`config.mk`:
```
export PLATFORM = asap7
export DESIGN_NAME = aixh_mxc_upper_rowctl
export DESIGN_NICKNAME = d
export VERILOG_FILES = /design/src/rtl/aixh_mxc_upper_rowctl_pkg.sv /design/src/rtl/aixh_mxc_upper_rspfifo.sv /design/src/rtl/aixh_mxc_upper_rowctl.sv
export SDC_FILE = /design/constraint.sdc
export NUM_CORES = 1
export LEC_CHECK = 0
export BUFFER_PORTS_ARGS = -buffer_cell BUFx2_ASAP7_75t_R
export CAP_MARGIN = 30
export CORE_MARGIN = 1
export CORE_UTILIZATION = 63
export CORNER = TC
export DETAILED_ROUTE_END_ITERATION = 10
export HOLD_SLACK_MARGIN = 5.0
export PLACE_DENSITY = 0.83
export SETUP_SLACK_MARGIN = 50.0
export SYNTH_ARGS = -nofsm -noshare
export SYNTH_HDL_FRONTEND = slang
export SYNTH_SLANG_ARGS = --single-unit
```
`constraint.sdc`:
```
# times in ps, capacitances in fF
create_clock -name aixh_core_clk2x -period 370 [get_ports aixh_core_clk2x]
set_input_delay 0 -clock aixh_core_clk2x [delete_from_list [all_inputs] [get_ports aixh_core_clk2x]]
set_output_delay 0 -clock aixh_core_clk2x [all_outputs]
set_load 0.5 [all_outputs]
```
`src/rtl/aixh_mxc_upper_rowctl_pkg.sv`:
```
// ---------------------------------------------------------------------------
// aixh_mxc_upper_rowctl_pkg
//   Shared definitions for the MxConv upper-row UPCELL chains:
//   - chain widths and geometry constants
//   - forward command format (upc_cmd_t) and opcodes
//   - row-controller FSM state encoding (exported on the debug port)
// ---------------------------------------------------------------------------
package aixh_mxc_upper_rowctl_pkg;

  // Geometry: cells per processing tile along the row
  localparam int IPTILE_XCELLS = 4;

  // Forward command chain fields
  localparam int UPC_OP_W          = 4;
  localparam int UPC_ARG_W         = 16;
  localparam int UPCELL_FWD_CWIDTH = 1 + UPC_OP_W + UPC_ARG_W;

  // Backward data chain beat width
  localparam int UPCELL_BWD_DWIDTH = 16;

  // Opcodes
  localparam logic [UPC_OP_W-1:0] UPC_OP_NOP   = 4'd0;
  localparam logic [UPC_OP_W-1:0] UPC_OP_LDW   = 4'd1;
  localparam logic [UPC_OP_W-1:0] UPC_OP_CONV  = 4'd2;
  localparam logic [UPC_OP_W-1:0] UPC_OP_RDACC = 4'd3;
  localparam logic [UPC_OP_W-1:0] UPC_OP_CLR   = 4'd4;

  // Forward chain command; vld=0 means the chain sees a NOP
  typedef struct packed {
    logic                 vld;
    logic [UPC_OP_W-1:0]  op;
    logic [UPC_ARG_W-1:0] arg;
  } upc_cmd_t;

  localparam upc_cmd_t UPC_CMD_NOP = '0;

  // Row controller FSM states
  typedef enum logic [1:0] {
    ST_IDLE  = 2'd0,
    ST_ISSUE = 2'd1,
    ST_WAIT  = 2'd2
  } rowctl_state_t;

  function automatic upc_cmd_t upc_cmd_make(input logic [UPC_OP_W-1:0]  op,
                                            input logic [UPC_ARG_W-1:0] arg);
    upc_cmd_t c;
    c.vld = 1'b1;
    c.op  = op;
    c.arg = arg;
    return c;
  endfunction

endpackage

```
`src/rtl/aixh_mxc_upper_rspfifo.sv`:
```
// ---------------------------------------------------------------------------
// aixh_mxc_upper_rspfifo
//   Synchronous first-word-fall-through FIFO for returned row beats.
//   A push at cycle t is visible on out_vld/out_dat at t+1 when empty.
//   Push while full is dropped (even with a simultaneous pop); pop while
//   empty is ignored. DEPTH need not be a power of two: indices wrap at
//   DEPTH-1 and a wrap bit per pointer distinguishes full from empty.
// Ports:
//   clk, rst      clock, asynchronous active-high reset
//   push/push_dat write request and data
//   pop           read acknowledge (head removed when out_vld)
//   out_vld/out_dat head entry
//   count         number of stored entries (0..DEPTH)
//   full/empty    status
// ---------------------------------------------------------------------------
module aixh_mxc_upper_rspfifo #(
  parameter int WIDTH = 21,
  parameter int DEPTH = 32,
  localparam int CW   = $clog2(DEPTH + 1),
  localparam int AW   = (DEPTH > 1) ? $clog2(DEPTH) : 1
) (
  input  logic             clk,
  input  logic             rst,
  input  logic             push,
  input  logic [WIDTH-1:0] push_dat,
  input  logic             pop,
  output logic             out_vld,
  output logic [WIDTH-1:0] out_dat,
  output logic [CW-1:0]    count,
  output logic             full,
  output logic             empty
);

  logic [WIDTH-1:0] mem [DEPTH];
  logic [AW-1:0]    wr_idx, rd_idx;
  logic             wr_wrap, rd_wrap;
  logic             do_push, do_pop;

  assign empty   = (wr_idx == rd_idx) && (wr_wrap == rd_wrap);
  assign full    = (wr_idx == rd_idx) && (wr_wrap != rd_wrap);
  assign do_push = push && !full;
  assign do_pop  = pop && !empty;
  assign out_vld = !empty;
  assign out_dat = mem[rd_idx];

  // Occupancy from index distance; the wrap bits tell whether the writer
  // has lapped the reader.
  always_comb begin
    count = '0;
    if (wr_wrap == rd_wrap) count = CW'(wr_idx) - CW'(rd_idx);
    else                    count = CW'(DEPTH) - CW'(rd_idx) + CW'(wr_idx);
  end

  always_ff @(posedge clk) begin
    if (do_push) mem[wr_idx] <= push_dat;
  end

  always_ff @(posedge clk or posedge rst) begin
    if (rst) begin
      wr_idx  <= '0;
      wr_wrap <= 1'b0;
      rd_idx  <= '0;
      rd_wrap <= 1'b0;
    end else begin
      if (do_push) begin
        if (wr_idx == AW'(DEPTH - 1)) begin
          wr_idx  <= '0;
          wr_wrap <= ~wr_wrap;
        end else begin
          wr_idx <= wr_idx + AW'(1);
        end
      end
      if (do_pop) begin
        if (rd_idx == AW'(DEPTH - 1)) begin
          rd_idx  <= '0;
          rd_wrap <= ~rd_wrap;
        end else begin
          rd_idx <= rd_idx + AW'(1);
        end
      end
    end
  end

endmodule

```
`src/rtl/aixh_mxc_upper_rowctl.sv`:
```
// ---------------------------------------------------------------------------
// aixh_mxc_upper_rowctl
//   Left-edge controller of one MxConv upper processing-tile row.
//   Turns an accepted job request into a single one-cycle forward chain
//   command, then (for response jobs) collects NCELLS backward beats from
//   cell 0 into a credit-protected FWFT FIFO and streams them out.
//
// Handshakes (all valid/ready): a transfer happens on a rising clock edge
//   where valid and ready are both 1. Ready never depends on valid. Once
//   valid is raised by a producer it is held with stable payload until the
//   transfer. The backward chain (i_upt_vld) has no ready: every beat in
//   WAIT is taken; space is guaranteed by requiring NCELLS free entries
//   before a job is accepted.
//
// Ports:
//   aixh_core_clk2x / aixh_core_rst2x   clock, async active-high reset
//   i_req_vld/o_req_rdy, i_req_op/arg/rsp   job request
//   o_upt_cmd                            forward chain command into cell 0
//   i_upt_vld/i_upt_dat                  backward chain beat from cell 0
//   o_rsp_vld/i_rsp_rdy, o_rsp_dat/idx/last  response stream
//   o_busy                               FSM active or FIFO non-empty
//   o_err_tmo/o_err_unx, i_err_clr       sticky error flags and clear
//   o_dbg_state                          current FSM state (rowctl_state_t)
// ---------------------------------------------------------------------------
module aixh_mxc_upper_rowctl
  import aixh_mxc_upper_rowctl_pkg::*;
#(
  parameter int NUM_TILES  = 4,
  parameter int FIFO_DEPTH = 2 * NUM_TILES * IPTILE_XCELLS,
  parameter int TMO_CYCLES = 1024,
  localparam int NCELLS    = NUM_TILES * IPTILE_XCELLS,
  localparam int IW        = (NCELLS > 1) ? $clog2(NCELLS) : 1
) (
  input  logic                         aixh_core_clk2x,
  input  logic                         aixh_core_rst2x,
  input  logic                         i_req_vld,
  output logic                         o_req_rdy,
  input  logic [UPC_OP_W-1:0]          i_req_op,
  input  logic [UPC_ARG_W-1:0]         i_req_arg,
  input  logic                         i_req_rsp,
  output logic [UPCELL_FWD_CWIDTH-1:0] o_upt_cmd,
  input  logic                         i_upt_vld,
  input  logic [UPCELL_BWD_DWIDTH-1:0] i_upt_dat,
  output logic                         o_rsp_vld,
  input  logic                         i_rsp_rdy,
  output logic [UPCELL_BWD_DWIDTH-1:0] o_rsp_dat,
  output logic [IW-1:0]                o_rsp_idx,
  output logic                         o_rsp_last,
  output logic                         o_busy,
  output logic                         o_err_tmo,
  output logic                         o_err_unx,
  input  logic                         i_err_clr,
  output logic [1:0]                   o_dbg_state
);

  localparam int CW = $clog2(FIFO_DEPTH + 1);
  localparam int TW = (TMO_CYCLES > 1) ? $clog2(TMO_CYCLES) : 1;
  localparam int RW = UPCELL_BWD_DWIDTH + IW + 1;

  generate
    if (FIFO_DEPTH < NCELLS) begin : g_bad_depth
      $error("aixh_mxc_upper_rowctl: FIFO_DEPTH must be >= NCELLS");
    end
    if (TMO_CYCLES < 2) begin : g_bad_tmo
      $error("aixh_mxc_upper_rowctl: TMO_CYCLES must be >= 2");
    end
  endgenerate

  rowctl_state_t state, state_nxt;
  upc_cmd_t      cmd_q;
  logic          rsp_q;
  logic [IW-1:0] cnt_q;
  logic [TW-1:0] tmo_q;
  logic          err_tmo_q, err_unx_q;

  logic          accept;
  logic          beat_wait, beat_push, beat_unx, beat_last, tmo_hit;

  logic [RW-1:0] fifo_wdat, fifo_rdat;
  logic          fifo_vld, fifo_full, fifo_empty;
  logic [CW-1:0] fifo_count, fifo_free;

  // Credit check: a new job may only start when the whole row's worth of
  // beats is guaranteed to fit.
  assign fifo_free = CW'(FIFO_DEPTH) - fifo_count;
  assign o_req_rdy = (state == ST_IDLE) && (fifo_free >= CW'(NCELLS));
  assign accept    = i_req_vld && o_req_rdy;

  // FSM next state and beat classification
  always_comb begin
    state_nxt = state;
    beat_wait = (state == ST_WAIT) && i_upt_vld;
    beat_push = beat_wait && !fifo_full;
    beat_unx  = i_upt_vld && ((state != ST_WAIT) || fifo_full);
    beat_last = (cnt_q == IW'(NCELLS - 1));
    tmo_hit   = (state == ST_WAIT) && (tmo_q == TW'(TMO_CYCLES - 1));
    case (state)
      ST_IDLE:  if (accept) state_nxt = ST_ISSUE;
      ST_ISSUE: state_nxt = rsp_q ? ST_WAIT : ST_IDLE;
      // Timeout wins over completion when both land in the same cycle
      ST_WAIT: begin
        if (tmo_hit)                      state_nxt = ST_IDLE;
        else if (beat_wait && beat_last)  state_nxt = ST_IDLE;
      end
      default:  state_nxt = ST_IDLE;
    endcase
  end

  always_ff @(posedge aixh_core_clk2x or posedge aixh_core_rst2x) begin
    if (aixh_core_rst2x) begin
      state     <= ST_IDLE;
      cmd_q     <= UPC_CMD_NOP;
      rsp_q     <= 1'b0;
      cnt_q     <= '0;
      tmo_q     <= '0;
      err_tmo_q <= 1'b0;
      err_unx_q <= 1'b0;
    end else begin
      state <= state_nxt;
      // Command is live for exactly the ISSUE cycle
      cmd_q <= accept ? upc_cmd_make(i_req_op, i_req_arg) : UPC_CMD_NOP;
      if (accept) rsp_q <= i_req_rsp;

      // Beat index restarts whenever WAIT is left (completion or abort)
      if (state_nxt != ST_WAIT) cnt_q <= '0;
      else if (beat_wait)       cnt_q <= cnt_q + IW'(1);

      // Silence counter: cleared on WAIT entry, on every beat, and on exit
      if ((state != ST_WAIT) || (state_nxt != ST_WAIT) || beat_wait) tmo_q <= '0;
      else                                                           tmo_q <= tmo_q + TW'(1);

      if (tmo_hit)        err_tmo_q <= 1'b1;
      else if (i_err_clr) err_tmo_q <= 1'b0;

      if (beat_unx)       err_unx_q <= 1'b1;
      else if (i_err_clr) err_unx_q <= 1'b0;
    end
  end

  assign fifo_wdat = {i_upt_dat, cnt_q, beat_last};

  aixh_mxc_upper_rspfifo #(
    .WIDTH (RW),
    .DEPTH (FIFO_DEPTH)
  ) u_rspfifo (
    .clk      (aixh_core_clk2x),
    .rst      (aixh_core_rst2x),
    .push     (beat_push),
    .push_dat (fifo_wdat),
    .pop      (i_rsp_rdy),
    .out_vld  (fifo_vld),
    .out_dat  (fifo_rdat),
    .count    (fifo_count),
    .full     (fifo_full),
    .empty    (fifo_empty)
  );

  // Storage is not reset, so the payload is forced to zero while empty
  logic [RW-1:0] rsp_word;
  assign rsp_word = fifo_vld ? fifo_rdat : '0;

  assign o_rsp_vld   = fifo_vld;
  assign o_rsp_dat   = rsp_word[RW-1 -: UPCELL_BWD_DWIDTH];
  assign o_rsp_idx   = rsp_word[IW:1];
  assign o_rsp_last  = rsp_word[0];
  assign o_upt_cmd   = cmd_q;
  assign o_busy      = (state != ST_IDLE) || !fifo_empty;
  assign o_err_tmo   = err_tmo_q;
  assign o_err_unx   = err_unx_q;
  assign o_dbg_state = state;

endmodule
```
# --- Yosys cells after proc, flatten, opt, wreduce, memory -nomap -nowiden ---
# Memories as Yosys holds them, arrays and structs flattened.
# Index checks and enable logic that the tools add are counted.
totals:
  inputBits: 43
  mem_bits_ro: 0
  wordCells: 78
  mem_bits_rw: 672
  latchBits: 0
  memories: 1
  reg_bits: 52
classes:
  mux: 18
  reduce_logical: 24
  n_addsub: 8
  shifts: 0
  n_div: 0
  n_eq_ne: 11
  mul: 0
  magnitude_cmp: 1
  bitwise: 2
memory_table:
  columns: ["memory", "depth", "word_bits", "rd", "rd_clocked_by_memory_dff", "write_ports", "line_no", "rtl"]
  rows:
  - ["u_rspfifo.mem", 32, 21, 1, 0, 1, "aixh_mxc_upper_rspfifo.sv:34", "logic [WIDTH-1:0] mem [DEPTH];"]
ops:
  columns: ["operator", "count"]
  rows:
  - ["2-to-1 mux 21 bit", 2]
  - ["logical AND 1 bit", 11]
  - ["adder 10 x 1 -> 10 bit, second input constant", 1]
  - ["adder 5 x 1 -> 5 bit, second input constant", 2]
  - ["equality test 10 bit, second input constant", 1]
  - ["equality test 5 bit, second input constant", 2]
  - ["2-to-1 mux 10 bit", 1]
  - ["2-to-1 mux 5 bit", 2]
  - ["2-to-1 mux 2 bit", 4]
  - ["2-to-1 mux 4 bit", 2]
  - ["nonzero test 2 bit", 4]
  - ["adder 6 x 5 -> 6 bit", 1]
  - ["greater-or-equal comparator 6 x 5 -> 1 bit, second input constant", 1]
  - ["2-to-1 mux 6 bit", 1]
  - ["case mux 2 bit (3 select lines)", 1]
  - ["subtractor 5 x 5 -> 6 bit", 1]
  - ["subtractor 6 x 5 -> 6 bit, first input constant", 1]
  - ["subtractor 6 bit, first input constant", 1]
  - ["equality test 5 bit", 1]
  - ["2-to-1 mux 1 bit", 5]
  - ["adder 4 x 1 -> 4 bit, second input constant", 1]
  - ["equality test 4 bit, second input constant", 1]
  - ["logical OR 1 bit", 4]
  - ["inequality test 2 bit, second input constant", 2]
  - ["8 further kinds", 11]

# --- Logic depth before layout (Yosys ltp) ---
# Gate-level depths: netlist of run 1.
logic_depth:
  word_depth: 13
  ltp_mapped: 11
  mapped_depth_nobuf: 7

# --- Modules after synthesis ---
# A second synthesis of run 1 with hierarchy kept.
hier_totals:
  cells_unflattened: 3777
  hier_area_um2: 498.067
modules_own_cells:
  columns: ["module", "seq_area_each_um2", "area_per_inst_um2", "cells_each", "instances"]
  rows:
  - ["aixh_mxc_upper_rspfifo", 200.504, 471.342, 3595, 1]
  - ["aixh_mxc_upper_rowctl", 14.784, 26.725, 182, 1]

# --- Least setup slack after synthesis of run 1 ---
# No wires, ideal clock.
synth_timing:
  kind: "reg-to-reg"
  startpoint: "register u_rspfifo.wr_idx[3]"
  endpoint: "memory u_rspfifo.mem[11][4]"
  required_ps: 352.0
  stages_incl_launch_ff: 10
  period_less_slack_ps: 350.6
  arrival_time_ps: 332.6
  setup_slack_ps: 19.4
  path_cell_list: "DFFASRHQNx1 > XNOR2x1 > NAND2x2 > OA31x2 > AND3x2 > BUFx3 > BUFx4f > BUFx3 > AO21x1 > OA21x2"
synth_between:
  elab_chain_len: 7
synth_lines:
  columns: ["item", "line_no", "rtl"]
  rows:
  - ["start, declared", "aixh_mxc_upper_rspfifo.sv:35", "logic [AW-1:0] wr_idx, rd_idx;"]
  - ["start signal, assigned", "aixh_mxc_upper_rspfifo.sv:70", "wr_idx <= wr_idx + AW'(1);"]
  - ["equality test 5 bit", "aixh_mxc_upper_rspfifo.sv:40", "assign full = (wr_idx == rd_idx) && (wr_wrap != rd_wrap);"]
  - ["logical AND 1 bit", "aixh_mxc_upper_rspfifo.sv:40", null]
  - ["logical NOT 1 bit", "aixh_mxc_upper_rspfifo.sv:41, aixh_mxc_upper_rowctl.sv:93", null]
  - ["logical AND 1 bit", "aixh_mxc_upper_rowctl.sv:93", "beat_push = beat_wait && !fifo_full;"]
  - ["logical AND 1 bit", "aixh_mxc_upper_rspfifo.sv:41", "assign do_push = push && !full;"]
  - ["2-to-1 mux 1 bit", "aixh_mxc_upper_rspfifo.sv:55", "if (do_push) mem[wr_idx] <= push_dat;"]
  - ["2-to-1 mux 1 bit (implied by the code)", "aixh_mxc_upper_rspfifo.sv:55", null]
  - ["end, declared", "aixh_mxc_upper_rspfifo.sv:34", null]
# Parallel ways exist; a longest one is shown, timed or not.

# --- Worst setup path after layout of run 1 ---
layout_timing:
  startpoint: "register u_rspfifo.rd_idx[1]"
  endpoint: "output o_rsp_dat[15]"
layout_between:
  elab_chain_len: 3
  elab_cells_between_ends: 4
  classes_between: "eq/ne (1); mux (1); reduce/logical (1); memory (1)"
layout_lines:
  columns: ["item", "line_no", "rtl"]
  rows:
  - ["start, declared", "aixh_mxc_upper_rspfifo.sv:35", null]
  - ["start signal, assigned", "aixh_mxc_upper_rspfifo.sv:78", "rd_idx <= rd_idx + AW'(1);"]
  - ["branches (longest 2 deep; another with memory (32 x 21 bit))", null, null]
  - ["2-to-1 mux 21 bit *", "aixh_mxc_upper_rowctl.sv:160", "assign rsp_word = fifo_vld ? fifo_rdat : '0;"]
  - ["end, declared", "aixh_mxc_upper_rowctl.sv:46", "output logic [UPCELL_BWD_DWIDTH-1:0] o_rsp_dat,"]
# Every way passes the cells marked *.

==> tab_implementation.tex, run 1 <==
\begin{tabular}{lr}
\hline
Metric & Value \\
\hline
\multicolumn{2}{l}{\textbf{STA}} \\
Ratio of final minimum period to clock period & 127\% \\
Hold\_ws & $\sim$12 ps \\
Max-slew violation total from the final report & 0 \\
Setup Skew & $\sim$14 ps \\
Transition at the pin with the smallest max-transition slack & 215 ps \\
Minimum clock period after layout & between 400 and 500 ps \\
Smallest setup slack after layout & -101 ps \\
Peak Freq & 2.13 GHz \\
Worst relative slew slack & 32.7\% \\
RSZ-0062 raised after global routing & yes \\
\# setup viols final & 728 \\
Endpoints failing hold & 0 \\
\multicolumn{2}{l}{\textbf{GRT}} \\
Pin count of the biggest net entering global routing & 55 \\
Global routing's busiest layer & M2 \\
GR Layer Usage M3 & a little over a third \\
First-pass GRT wire length & 19700 µm \\
Total overflow reported by the global router & 0 \\
GRT Resource Usage Total & 17.5\% \\
M2 Use GR & roughly 39\% \\
Number of global-route vias before repair & 33.5k \\
GR Util M4 & under 10\% \\
\multicolumn{2}{l}{\textbf{Yosys}} \\
Avg Inst Size Synth & about 0.12 µm² \\
Library cell with the highest instance count after synthesis & DFFHQNx1 \\
Compound-gate portion of the synthesized area & about a quarter \\
Adder and majority gate portion of the synthesized area & 0\% \\
Most common flop cell mapped by yosys & DFFHQNx1 \\
Library cell occupying the most area in the post-synthesis netlist & DFFHQNx1 \\
Yosys cell types & 42 \\
Cell area after technology mapping & 501 µm² \\
Share of flip-flops with an asynchronous set or reset after synthesis & 7.05\% \\
Area fraction of the dominant cell type after synthesis & between 30\% and 40\% \\
Cell types occupying the most area after synthesis & DFFHQNx1, NAND2x1, AO21x1 \\
Main combinational cell family by area after synthesis & simple AND/OR/NAND/NOR gates \\
Seq/Total Area, Yosys & 42.9\% \\
Count of yosys warnings during synthesis & 1 \\
Fraction of the mapped netlist area in simple logic gates & 23.6\% \\
Most common library cells after synthesis & DFFHQNx1, NAND2x1, AO21x1 \\
Xor/xnor cell area share of the yosys netlist & less than 1\% \\
Synthesized flop and latch total & around 720 \\
Syn Inst Count & 4023 \\
\multicolumn{2}{l}{\textbf{Drt}} \\
Vias after detailed routing & between 40k and 50k \\
Sum of routed wire length over all layers & between 15000 and 20000 µm \\
Routed via count divided by cell count & between 8 and 9 \\
Detailed-route wire length per cell & 3.23 µm \\
DRT iter0 DRCs & roughly 1.3k \\
Post-route ant nets & 0 \\
Detailed Routing Iterations Pass 1 & 5 \\
Post-route DRC & 0 \\
\multicolumn{2}{l}{\textbf{Final layout}} \\
Number of inserted filler cells in the final layout & a little over 3k \\
Number of cells in the finished layout apart from fillers & about 4.7k \\
Proportion of layout cells with a drive suffix above 1 & 36.0\% \\
Nets & roughly 4.4k \\
Layout-stage area growth over the synthesis result & 16.4\% \\
Count of antenna diodes in the layout & 0 \\
\multicolumn{2}{l}{\textbf{Setup path}} \\
Reg-to-Reg Start & u\_rspfifo.rd\_idx[1] \\
Number of cell instances on the worst register-to-register path & 14 \\
R2r setup slk & -93 ps \\
Start-to-end type of the worst setup path & flip-flop to output pin \\
End of the worst register-to-register path & u\_rspfifo.mem[13][20] \\
Category of the worst setup path capture point & output pin \\
Required time at the worst-slack endpoint & approximately 370 ps \\
Crit-path max FO & 32 \\
Arrival time worst endpoint & between 400 and 500 ps \\
Worst Setup Start Kind & flip-flop \\
\multicolumn{2}{l}{\textbf{Floorplan}} \\
Die boundary height & 30.2 µm \\
Floorplan core area & just under 800 µm² \\
Horizontal die dimension & about 30 µm \\
Ports placed on the boundary & 92 \\
Effective utilization at floorplan & 63.5\% \\
Area enclosed by the die boundary & approximately 900 µm² \\
Cell Rows & between 100 and 150 \\
\multicolumn{2}{l}{\textbf{Placed design}} \\
Estimated wirelength of the detail-placed design & about 7000 µm \\
Number of placed instances with taps included & $\sim$4.2k \\
Routability congestion estimate from global placement & just under 0.6 \\
IO Port Bufs & between 90 and 100 \\
Pre-CTS setup slack & -12.2 ps \\
\multicolumn{2}{l}{\textbf{Power and ir drop}} \\
Peak ir drop on the vdd network & about 8000 µV \\
Power per cell area & 22400 nW/µm² \\
Static leakage & 570 nW \\
Power, Total & between 0.01 and 0.015 W \\
\multicolumn{2}{l}{\textbf{CTS}} \\
Worst-path clk slew & about 22 ps \\
Clk sinks & around 720 \\
Latest clock arrival within the worst-skew pair & 101 ps \\
Buffers from clock root to sink, at most & 3 \\
Deepest level of the CTS H-tree & 2 \\
Clock tree root buffer cell & BUFx8 \\
Number of clock buffers inserted by TritonCTS & 39 \\
TritonCTS clock tree & built \\
\multicolumn{2}{l}{\textbf{Hold path}} \\
Min-Delay Path Depth & 6 \\
Min-delay worst type & input port to flip-flop \\
Terminating pin of the worst hold path & u\_rspfifo.mem[8][11] \\
Beginning of the worst hold path & i\_upt\_dat[6] \\
\multicolumn{2}{l}{\textbf{Run status}} \\
Violations in the final reports & setup timing \\
Status & finished, violations left \\
\multicolumn{2}{l}{\textbf{Flow run}} \\
MaxCap Viol Count & 0 \\
\hline
\end{tabular}
==> layer usage <==
layer  vias to the layer above  wire length [µm]
M7                           -                 9
M5                          36               625
M3                        4608              7350
M1                       13941                 -
M2                       21342              4090
M4                         579              2960
M6                           4                48
==> critical path, stage by stage (launching register included) <==
cell and delay (ps):
DFFASRHQNx1 75, BUFx6f 34, INVx8 16, BUFx12f 25
OA211x2 44, OR3x1 33, OA211x2 37, OR3x1 36
AND3x1 28, BUFx2 24
==> worst max-delay path by stage <==
stage / end / slack [ps] / from
global route: o_rsp_dat[7] / -98 / u_rspfifo.rd_idx[1]
finish: o_rsp_dat[15] / -101 / u_rspfifo.rd_idx[1]
CTS: o_rsp_dat[11] / -75 / u_rspfifo.rd_idx[1]
global placement: u_rspfifo.mem[4][17] / -9 / u_rspfifo.rd_idx[0]
detailed placement: u_rspfifo.mem[4][20] / -12 / u_rspfifo.rd_idx[0]
floorplan: u_rspfifo.mem[12][14] / 26 / u_rspfifo.rd_wrap
==> placed cells by master, fill, tap and decap left out, types with 7 or more instances in the layout <==
master,netlist,routed
BUFx3,42,108
AND2x2,41,26
TIEHIx1,1,51
AND3x1,203,191
INVx3,0,7
NAND2x1,576,524
AO21x1,484,484
BUFx12f,4,67
NAND2x2,4,56
OR3x1,201,198
DFFHQNx1,672,672
BUFx10,0,8
INVx1,391,386
OA21x2,311,311
BUFx6f,7,122
XNOR2x2,15,15
BUFx16f,0,47
BUFx2,323,310
AO21x2,7,7
DFFASRHQNx1,51,51
NOR2x1,296,240
BUFx4f,8,18
NOR2x2,1,57
AND3x4,0,7
AND2x4,0,19
BUFx8,0,14
OA211x2,337,337
==> logic make-up after synthesis <==
group	count (synthesis)
buffers and inverters	778
DFF	723
other	1
xor gates and xnor gates	20
and+or+nand+nor	1344
AOI/OAI and AO/OA	1157
==> where the power goes <==
group | internal [W] | total, W | switching (W)
Clock | 0.000851 | 0.00170 | 0.000852
Combinational | 0.00354 | 0.00649 | 0.00295
Sequential | 0.00412 | 0.00487 | 0.000747
Total | 0.00852 | 0.0131 | 0.00455
==> area by class of cell <==
class | count | area (µm²) | area share (%)
Clock buffer | 53 | 14.6 | 2.50
Clock inverter | 16 | 1.44 | 0.247
Inverter | 394 | 17.8 | 3.04
Multi-Input combinational cell | 2527 | 248 | 42.4
Sequential cell | 723 | 215 | 36.9
Tap cell | 261 | 7.61 | 1.30
Tie cell | 51 | 2.23 | 0.382
Timing Repair Buffer | 651 | 77.1 | 13.2
==> registers in the layout, indices dropped and copies added (netlist names) <==
register and cells:
cnt_q 4, o_dbg_state 2, o_err_tmo 1, o_err_unx 1
o_upt_cmd 20, rsp_q 1, tmo_q 10, u_rspfifo.mem 672
u_rspfifo.rd_idx 5, u_rspfifo.rd_wrap 1, u_rspfifo.wr_idx 5, u_rspfifo.wr_wrap 1
==> repair_timing <==
item                                    4_1_cts  5_1_grt
hold buffers                                223        0
resized for setup                           295      253
cloned                                       57       43
endpoints found under the setup margin      734      743
pin swaps                                    53       71
setup buffers                                35       48
endpoints found under the hold margin       609        0
==> per-stage QoR <==
step           utilization [%]  instance area, µm²  TNS [ps]
2_1_floorplan                -                 507         0
3_3_place_gp              64.1                 506      -133
3_5_place_dp              64.1                 506      -619
4_1_cts                   71.1                 562     -7211
5_1_grt                   73.9                 584    -50650
6_report                  73.9                 584    -50767
No activity file was read; power rests on OpenSTA's default activity.
==> run 2, diff against run 1 <==
==> constraint.sdc (replaced) <==
# times in ps, capacitances in fF
create_clock -name aixh_core_clk2x -period 370 [get_ports aixh_core_clk2x]
set_input_delay 18.5 -clock aixh_core_clk2x [delete_from_list [all_inputs] [get_ports aixh_core_clk2x]]
set_output_delay 18.5 -clock aixh_core_clk2x [all_outputs]
set_load 0.5 [all_outputs]
==> run 2 against run 1 <==
Net effect: the run still ends with setup timing unresolved; critical path type unchanged; largest power group unchanged; routed wire length down 6.6%; critical path depth up 1; sequential share of layout area decreased by 0.32 points.
==> tab_implementation.tex, run 2 (synthesis results as in run 1) <==
\begin{tabular}{lr}
\hline
Metric & Value \\
\hline
\multicolumn{2}{l}{\textbf{Run status}} \\
Status & finished, violations left (unchanged) \\
Violations in the final reports & setup timing (unchanged) \\
\multicolumn{2}{l}{\textbf{Drt}} \\
Total M4 wirelength after detailed routing & 2370 µm (was 2960 µm) \\
Sum of routed wire length over all layers & 14100 µm (was 15100 µm) \\
Top metal layer carrying routed signals & M7 (unchanged) \\
Detailed Routing Iterations Pass 1 & 6 (was 5) \\
Detailed-route wire length per cell & 3.03 µm (was 3.23 µm) \\
Post-route DRC & 0 (unchanged) \\
Vias after detailed routing & 39.2k (was 40.5k) \\
Routed via count divided by cell count & 8.44 (was 8.66) \\
DRT iter0 DRCs & 926 (was 1264) \\
Routed length on M2 & 4070 µm (was 4090 µm) \\
Post-route ant nets & 0 (unchanged) \\
Wire length on M3 & 7110 µm (was 7350 µm) \\
\multicolumn{2}{l}{\textbf{Placed design}} \\
Estimated wirelength of the detail-placed design & 6910 µm (was 6990 µm) \\
Routability congestion estimate from global placement & 0.578 (was 0.585) \\
Number of placed instances with taps included & 4236 (was 4201) \\
IO Port Bufs & 91 (unchanged) \\
\multicolumn{2}{l}{\textbf{STA}} \\
Ratio of final minimum period to clock period & 129\% (was 127\%) \\
Endpoints failing hold & 0 (unchanged) \\
Worst relative slew slack & 40.6\% (was 32.7\%) \\
Setup Skew & 11.2 ps (was 13.8 ps) \\
Transition at the pin with the smallest max-transition slack & 190 ps (was 215 ps) \\
Smallest setup slack after layout & -108 ps (was -101 ps) \\
Peak Freq & 2.09 GHz (was 2.13 GHz) \\
RSZ-0062 raised after global routing & yes (unchanged) \\
Minimum clock period after layout & 478 ps (was 471 ps) \\
\# setup viols final & 722 (was 728) \\
Max-slew violation total from the final report & 0 (unchanged) \\
Sum of negative setup slack & -42826 ps (was -50767 ps) \\
\multicolumn{2}{l}{\textbf{Power and ir drop}} \\
Power per cell area & 22500 nW/µm² (was 22400 nW/µm²) \\
Static leakage & 585 nW (was 570 nW) \\
Peak ir drop on the vdd network & 8470 µV (was 7930 µV) \\
\multicolumn{2}{l}{\textbf{CTS}} \\
Clk sinks & 723 (unchanged) \\
Latest clock arrival within the worst-skew pair & 101 ps (about the same) \\
Worst-path clk slew & 17 ps (was 22 ps) \\
Deepest level of the CTS H-tree & 2 (unchanged) \\
Clock tree root buffer cell & BUFx8 (unchanged) \\
Buffers from clock root to sink, at most & 3 (unchanged) \\
Number of clock buffers inserted by TritonCTS & 38 (was 39) \\
TritonCTS clock tree & built (unchanged) \\
\multicolumn{2}{l}{\textbf{Hold path}} \\
Min-delay worst type & input port to flip-flop (unchanged) \\
Min-Delay Path Depth & 3 (was 6) \\
Terminating pin of the worst hold path & u\_rspfifo.mem[27][7] (was u\_rspfifo.mem[8][11]) \\
Beginning of the worst hold path & i\_upt\_dat[2] (was i\_upt\_dat[6]) \\
\multicolumn{2}{l}{\textbf{Setup path}} \\
Required time at the worst-slack endpoint & 352 ps (was 370 ps) \\
R2r setup slk & -84 ps (was -93 ps) \\
Reg-to-Reg Start & u\_rspfifo.rd\_idx[1] (unchanged) \\
Category of the worst setup path capture point & output pin (unchanged) \\
Arrival time worst endpoint & 460 ps (was 471 ps) \\
Worst Setup Start Kind & flip-flop (unchanged) \\
End of the worst register-to-register path & u\_rspfifo.mem[20][7] (was u\_rspfifo.mem[13][20]) \\
Start-to-end type of the worst setup path & flip-flop to output pin (unchanged) \\
Number of cell instances on the worst register-to-register path & 16 (was 14) \\
Crit-path max FO & 20 (was 32) \\
\multicolumn{2}{l}{\textbf{Final layout}} \\
Nets & 4398 (was 4430) \\
Commonest non-fill, non-tap cells in the layout & DFFHQNx1, NAND2x1, AO21x1 (unchanged) \\
Register bank with the most flops & u\_rspfifo.mem (unchanged) \\
Proportion of layout cells with a drive suffix above 1 & 35.8\% (was 36.0\%) \\
Layout-stage area growth over the synthesis result & 17.4\% (was 16.4\%) \\
Number of inserted filler cells in the final layout & 3201 (was 3075) \\
Number of cells in the finished layout apart from fillers & 4646 (was 4676) \\
Number of flip-flops under the largest register name & 672 (unchanged) \\
Leading cell type in the layout, fill and taps excluded & DFFHQNx1 (unchanged) \\
Count of antenna diodes in the layout & 0 (unchanged) \\
\multicolumn{2}{l}{\textbf{Floorplan}} \\
Floorplan core area & 790 µm² (unchanged) \\
Die boundary height & 30.2 µm (unchanged) \\
Ports placed on the boundary & 92 (unchanged) \\
Cell Rows & 104 (unchanged) \\
Area enclosed by the die boundary & 912 µm² (unchanged) \\
Effective utilization at floorplan & 63.5\% (unchanged) \\
Horizontal die dimension & 30.2 µm (unchanged) \\
\multicolumn{2}{l}{\textbf{GRT}} \\
GRT Resource Usage Total & 17.0\% (was 17.5\%) \\
First-pass GRT wire length & 19300 µm (was 19700 µm) \\
Pin count of the biggest net entering global routing & 48 (was 55) \\
Total overflow reported by the global router & 0 (unchanged) \\
Number of global-route vias before repair & 33.4k (was 33.5k) \\
\multicolumn{2}{l}{\textbf{Flow run}} \\
MaxCap Viol Count & 0 (unchanged) \\
\hline
\end{tabular}
run 2: cell type report:
type	count	area, µm²	area share [%]
clock inverters	9	1.18	0.201
multi-input cells	2526	248	42.2
tie cells	51	2.23	0.379
inverters	394	17.5	2.97
flip-flops and latches	723	215	36.6
well taps	261	7.61	1.29
clock buffers	61	16.1	2.73
repair buffers	621	80.4	13.7
run 2: worst max-delay path: stages, from the launching register on:
cell         delay, ps
DFFASRHQNx1         62
BUFx6f              29
BUFx12f             23
BUFx12f             33
NAND2x1             13
OA211x2             39
OR3x1               35
AND3x1              20
OR3x1               35
AND3x1              27
BUFx3               21
run 2: stage by stage:
step | setup slack (ps) | total power (W) | utilization [%] | area [µm²] | hold WS, ps
2_1_floorplan | 26.4 | 0.00960 | - | 508 | 13.2
3_3_place_gp | -4.91 | 0.0104 | 64.7 | 511 | 34.7
3_5_place_dp | -5.72 | 0.0104 | 64.7 | 511 | 34.9
4_1_cts | -89.2 | 0.0128 | 72.3 | 571 | 5.29
5_1_grt | -112 | 0.0135 | 74.5 | 589 | 5.83
6_report | -108 | 0.0133 | 74.5 | 589 | 7.66
run 2: what timing repair did:
action	CTS	global route
pin swaps	79	54
hold buffers	151	2
setup buffers	51	31
endpoints found under the setup margin	701	738
gates resized for setup	364	203
endpoints found under the hold margin	503	2
gates cloned	75	30
run 2: power by group:
group	leakage, nW	total [W]	switching (W)	internal, W
combinational	401	0.00663	0.00293	0.00370
sequential	158	0.00486	0.000733	0.00412
clock	26.2	0.00176	0.000839	0.000925
total	585	0.0133	0.00451	0.00875
run 2: worst max path at each step:
stage                        startpoint                    end  slack [ps]  depth (start not counted)
floorplan             u_rspfifo.rd_wrap  u_rspfifo.mem[12][14]          26                         10
global placement    u_rspfifo.rd_idx[1]    u_rspfifo.mem[7][2]          -5                          8
detailed placement  u_rspfifo.rd_idx[1]           o_rsp_idx[2]          -6                          9
CTS                 u_rspfifo.rd_idx[0]           o_rsp_idx[1]         -89                         11
global route        u_rspfifo.rd_idx[0]           o_rsp_dat[1]        -112                         10
finish              u_rspfifo.rd_idx[0]           o_rsp_dat[1]        -108                         10
run 2: per-layer routing:
metal | global-route usage (%) | up-vias
M6 | 0.118 | 8
M2 | 38.3 | 20996
M4 | 4.80 | 394
M7 | 0.289 | -
M1 | - | 13875
M5 | 3.24 | 25
M3 | 36.2 | 3907
==> run 3, diff against run 2 <==
- REMOVE_ABC_BUFFERS: not set -> 1
==> run 3 against run 2 <==
Net effect: the run still ends with setup timing unresolved; via count is 0.22% lower; final area is 1.9% lower; clock skew is 0.59 ps higher; global-route usage shrank 1.5 points; register-to-register slack lost 2 ps; clock power is 5% lower; sequential power is essentially flat; sequential cell count unchanged; clock-buffer cell count down 3; highest routed layer unchanged.
==> tab_implementation.tex, run 3 (synthesis results as in run 1) <==
\begin{tabular}{lr}
\hline
Metric & Value \\
\hline
\multicolumn{2}{l}{\textbf{Run status}} \\
Status & finished, violations left (unchanged) \\
Violations in the final reports & setup timing (unchanged) \\
\multicolumn{2}{l}{\textbf{Power and ir drop}} \\
Net Sw Frac & 33.8\% (was 34.0\%) \\
Static leakage & 559 nW (was 585 nW) \\
Power per cell area & 22300 nW/µm² (was 22500 nW/µm²) \\
Proportion of power drawn by combinational gates & 49.4\% (was 50.1\%) \\
Power share of the clock group & 13.0\% (was 13.3\%) \\
Fraction of power consumed by sequential logic & 37.7\% (was 36.6\%) \\
Internal power contribution & 0.00853 W (was 0.00875 W) \\
Switching power of the nets & 0.00435 W (was 0.00451 W) \\
Peak ir drop on the vdd network & 9830 µV (was 8470 µV) \\
\multicolumn{2}{l}{\textbf{STA}} \\
Max-slew violation total from the final report & 0 (unchanged) \\
\# setup viols final & 718 (was 722) \\
RSZ-0062 raised after global routing & yes (unchanged) \\
Ratio of final minimum period to clock period & 135\% (was 129\%) \\
Smallest setup slack after layout & -129 ps (was -108 ps) \\
Peak Freq & 2.00 GHz (was 2.09 GHz) \\
Worst relative slew slack & 41.2\% (was 40.6\%) \\
Endpoints failing hold & 0 (unchanged) \\
Transition at the pin with the smallest max-transition slack & 188 ps (was 190 ps) \\
Setup Skew & 11.8 ps (was 11.2 ps) \\
Minimum clock period after layout & 499 ps (was 478 ps) \\
\multicolumn{2}{l}{\textbf{Floorplan}} \\
Area enclosed by the die boundary & 912 µm² (unchanged) \\
Cell Rows & 104 (unchanged) \\
Die boundary height & 30.2 µm (unchanged) \\
Floorplan core area & 790 µm² (unchanged) \\
Ports placed on the boundary & 92 (unchanged) \\
Effective utilization at floorplan & 63.5\% (unchanged) \\
Horizontal die dimension & 30.2 µm (unchanged) \\
\multicolumn{2}{l}{\textbf{GRT}} \\
Number of global-route vias before repair & 32.0k (was 33.4k) \\
Total overflow reported by the global router & 0 (unchanged) \\
First-pass GRT wire length & 17800 µm (was 19300 µm) \\
Pin count of the biggest net entering global routing & 86 (was 48) \\
GRT Resource Usage Total & 15.5\% (was 17.0\%) \\
\multicolumn{2}{l}{\textbf{Setup path}} \\
Number of buffers and inverters on the critical path & 3 (was 4) \\
Required time at the worst-slack endpoint & 352 ps (about the same) \\
Reg-to-Reg Start & u\_rspfifo.rd\_idx[0] (was u\_rspfifo.rd\_idx[1]) \\
Start-to-end type of the worst setup path & flip-flop to output pin (unchanged) \\
R2r setup slk & -85 ps (was -84 ps) \\
Category of the worst setup path capture point & output pin (unchanged) \\
Critical path, cell by cell & BUFx10 > BUFx6f > OR3x1 > OA211x2 > OR3x1 > AND3x1 > BUFx3 (was BUFx6f > BUFx12f > BUFx12f > NAND2x1 > OA211x2 > OR3x1 > AND3x1 > OR3x1 > AND3x1 > BUFx3) \\
Crit-path max FO & 59 (was 20) \\
Arrival time worst endpoint & 481 ps (was 460 ps) \\
Family with the most delay on the worst path & simple AND/OR/NAND/NOR gates (unchanged) \\
Number of cell instances on the worst register-to-register path & 16 (unchanged) \\
Library cell contributing the largest single delay on the critical path & DFFASRHQNx1 (unchanged) \\
End of the worst register-to-register path & u\_rspfifo.mem[1][14] (was u\_rspfifo.mem[20][7]) \\
Worst Setup Start Kind & flip-flop (unchanged) \\
Largest stage delay on the critical path & 69 ps (was 62 ps) \\
Most common cell on crit path & OR3x1 \\
\multicolumn{2}{l}{\textbf{Final layout}} \\
Count of antenna diodes in the layout & 0 (unchanged) \\
Proportion of layout cells with a drive suffix above 1 & 35.0\% (was 35.8\%) \\
Nets & 4373 (was 4398) \\
Leading cell type in the layout, fill and taps excluded & DFFHQNx1 (unchanged) \\
Register bank with the most flops & u\_rspfifo.mem (unchanged) \\
Final Cell Area & 578 µm² (was 589 µm²) \\
Number of flip-flops under the largest register name & 672 (unchanged) \\
Commonest non-fill, non-tap cells in the layout & DFFHQNx1, NAND2x1, AO21x1 (unchanged) \\
Layout-stage area growth over the synthesis result & 15.2\% (was 17.4\%) \\
Number of cells in the finished layout apart from fillers & 4617 (was 4646) \\
Number of inserted filler cells in the final layout & 3373 (was 3201) \\
\multicolumn{2}{l}{\textbf{CTS}} \\
Number of clock buffers inserted by TritonCTS & 39 (was 38) \\
Worst-path clk slew & 18 ps (was 17 ps) \\
Latest clock arrival within the worst-skew pair & 100 ps (was 101 ps) \\
Deepest level of the CTS H-tree & 2 (unchanged) \\
TritonCTS clock tree & built (unchanged) \\
Clock tree root buffer cell & BUFx8 (unchanged) \\
Buffers from clock root to sink, at most & 3 (unchanged) \\
Clk sinks & 723 (unchanged) \\
\multicolumn{2}{l}{\textbf{Placed design}} \\
Post-placement cell area & 510 µm² (was 511 µm²) \\
Number of placed instances with taps included & 4227 (was 4236) \\
IO Port Bufs & 91 (unchanged) \\
Routability congestion estimate from global placement & 0.598 (was 0.578) \\
Estimated wirelength of the detail-placed design & 6970 µm (was 6910 µm) \\
\multicolumn{2}{l}{\textbf{Drt}} \\
Post-route DRC & 0 (unchanged) \\
Routed length on M2 & 4140 µm (was 4070 µm) \\
Vias after detailed routing & 39.1k (was 39.2k) \\
Wire length on M3 & 6940 µm (was 7110 µm) \\
Post-route ant nets & 0 (unchanged) \\
DRT iter0 DRCs & 997 (was 926) \\
Sum of routed wire length over all layers & 13900 µm (was 14100 µm) \\
Routed via count divided by cell count & 8.47 (was 8.44) \\
Top metal layer carrying routed signals & M7 (unchanged) \\
Total M4 wirelength after detailed routing & 2410 µm (was 2370 µm) \\
Detailed Routing Iterations Pass 1 & 7 (was 6) \\
Detailed-route wire length per cell & 3.02 µm (was 3.03 µm) \\
\multicolumn{2}{l}{\textbf{Hold path}} \\
Min-Delay Path Depth & 3 (unchanged) \\
Terminating pin of the worst hold path & u\_rspfifo.mem[25][11] (was u\_rspfifo.mem[27][7]) \\
Min-delay worst type & input port to flip-flop (unchanged) \\
Beginning of the worst hold path & i\_upt\_dat[6] (was i\_upt\_dat[2]) \\
\multicolumn{2}{l}{\textbf{Flow run}} \\
MaxCap Viol Count & 0 (unchanged) \\
\hline
\end{tabular}
run 3: cell count changes in the layout (fill, tap and decap cells not counted), moves of 4 or more:
| cell | before | now |
|---|---|---|
| BUFx24 | 10 | 3 |
| BUFx4f | 29 | 25 |
| BUFx4 | 7 | 1 |
| BUFx2 | 240 | 253 |
| AND2x2 | 20 | 36 |
| BUFx3 | 117 | 112 |
| AND3x2 | 9 | 5 |
| BUFx16f | 51 | 44 |
| BUFx12f | 80 | 71 |
| AND3x1 | 184 | 190 |
| AND2x4 | 21 | 2 |
| NOR2x2 | 58 | 52 |
| NOR2x1 | 239 | 245 |
run 3: per-layer routing:
metal	up-vias	GRT usage [%]
M7	-	0
M6	2	0
M5	8	2.34
M4	399	2.69
M3	3903	33.2
M2	20987	37.0
M1	13820	-
run 3: area by class of cell:
| type | count | area (µm²) | area share [%] |
|---|---|---|---|
| Clock buffer | 58 | 15.0 | 2.60 |
| Clock inverter | 9 | 0.714 | 0.124 |
| Inverter | 394 | 17.4 | 3.02 |
| Multi-Input combinational cell | 2524 | 246 | 42.7 |
| Sequential cell | 723 | 215 | 37.3 |
| Tap cell | 261 | 7.61 | 1.32 |
| Tie cell | 51 | 2.23 | 0.386 |
| Timing Repair Buffer | 597 | 72.8 | 12.6 |
run 3: tightest hold or removal path, stage by stage:
cell and delay, ps:
BUFx2 16, BUFx2 41, AO21x1 37
run 3: through the flow:
stage | hold slack, ps | setup slack [ps] | setup TNS (ps) | utilization (%) | total power (W)
CTS | 5.16 | -89.9 | -12725 | 69.5 | 0.0122
global route | 5.73 | -134 | -41683 | 73.1 | 0.0131
detailed placement | 34.2 | -16.6 | -625 | 64.6 | 0.0104
finish | 3.41 | -129 | -38867 | 73.1 | 0.0129
global placement | 33.8 | -11.9 | -268 | 64.6 | 0.0103
floorplan | 13.2 | -2539 | -1758910 | - | 0.00850
run 3: worst max-delay path by stage:
stage | start | end | slack [ps] | depth (start not counted)
6_report | u_rspfifo.rd_idx[2] | o_rsp_dat[12] | -129 | 7
2_1_floorplan | u_rspfifo.rd_idx[0] | u_rspfifo.mem[13][1] | -2539 | 7
3_5_place_dp | u_rspfifo.rd_idx[1] | u_rspfifo.mem[11][0] | -17 | 7
3_3_place_gp | u_rspfifo.rd_idx[1] | u_rspfifo.mem[11][0] | -12 | 7
5_1_grt | u_rspfifo.rd_idx[2] | o_rsp_dat[12] | -134 | 7
4_1_cts | u_rspfifo.rd_idx[0] | o_rsp_dat[15] | -90 | 9
run 3: power groups by stage:
stage | Sequential, W | Combinational (W) | Clock (W)
4_1_cts | 0.00480 | 0.00576 | 0.00165
6_report | 0.00485 | 0.00636 | 0.00167
3_3_place_gp | 0.00486 | 0.00545 | 0
3_5_place_dp | 0.00488 | 0.00550 | 0
2_1_floorplan | 0.00497 | 0.00353 | 0
5_1_grt | 0.00490 | 0.00654 | 0.00171
run 3: timing repair:
item,in CTS,in global routing
pin swaps,44,66
cloned,20,59
setup endpoints to repair,735,738
setup buffers,20,55
gates resized for setup,155,316
hold buffers,168,1
endpoints found under the hold margin,600,1
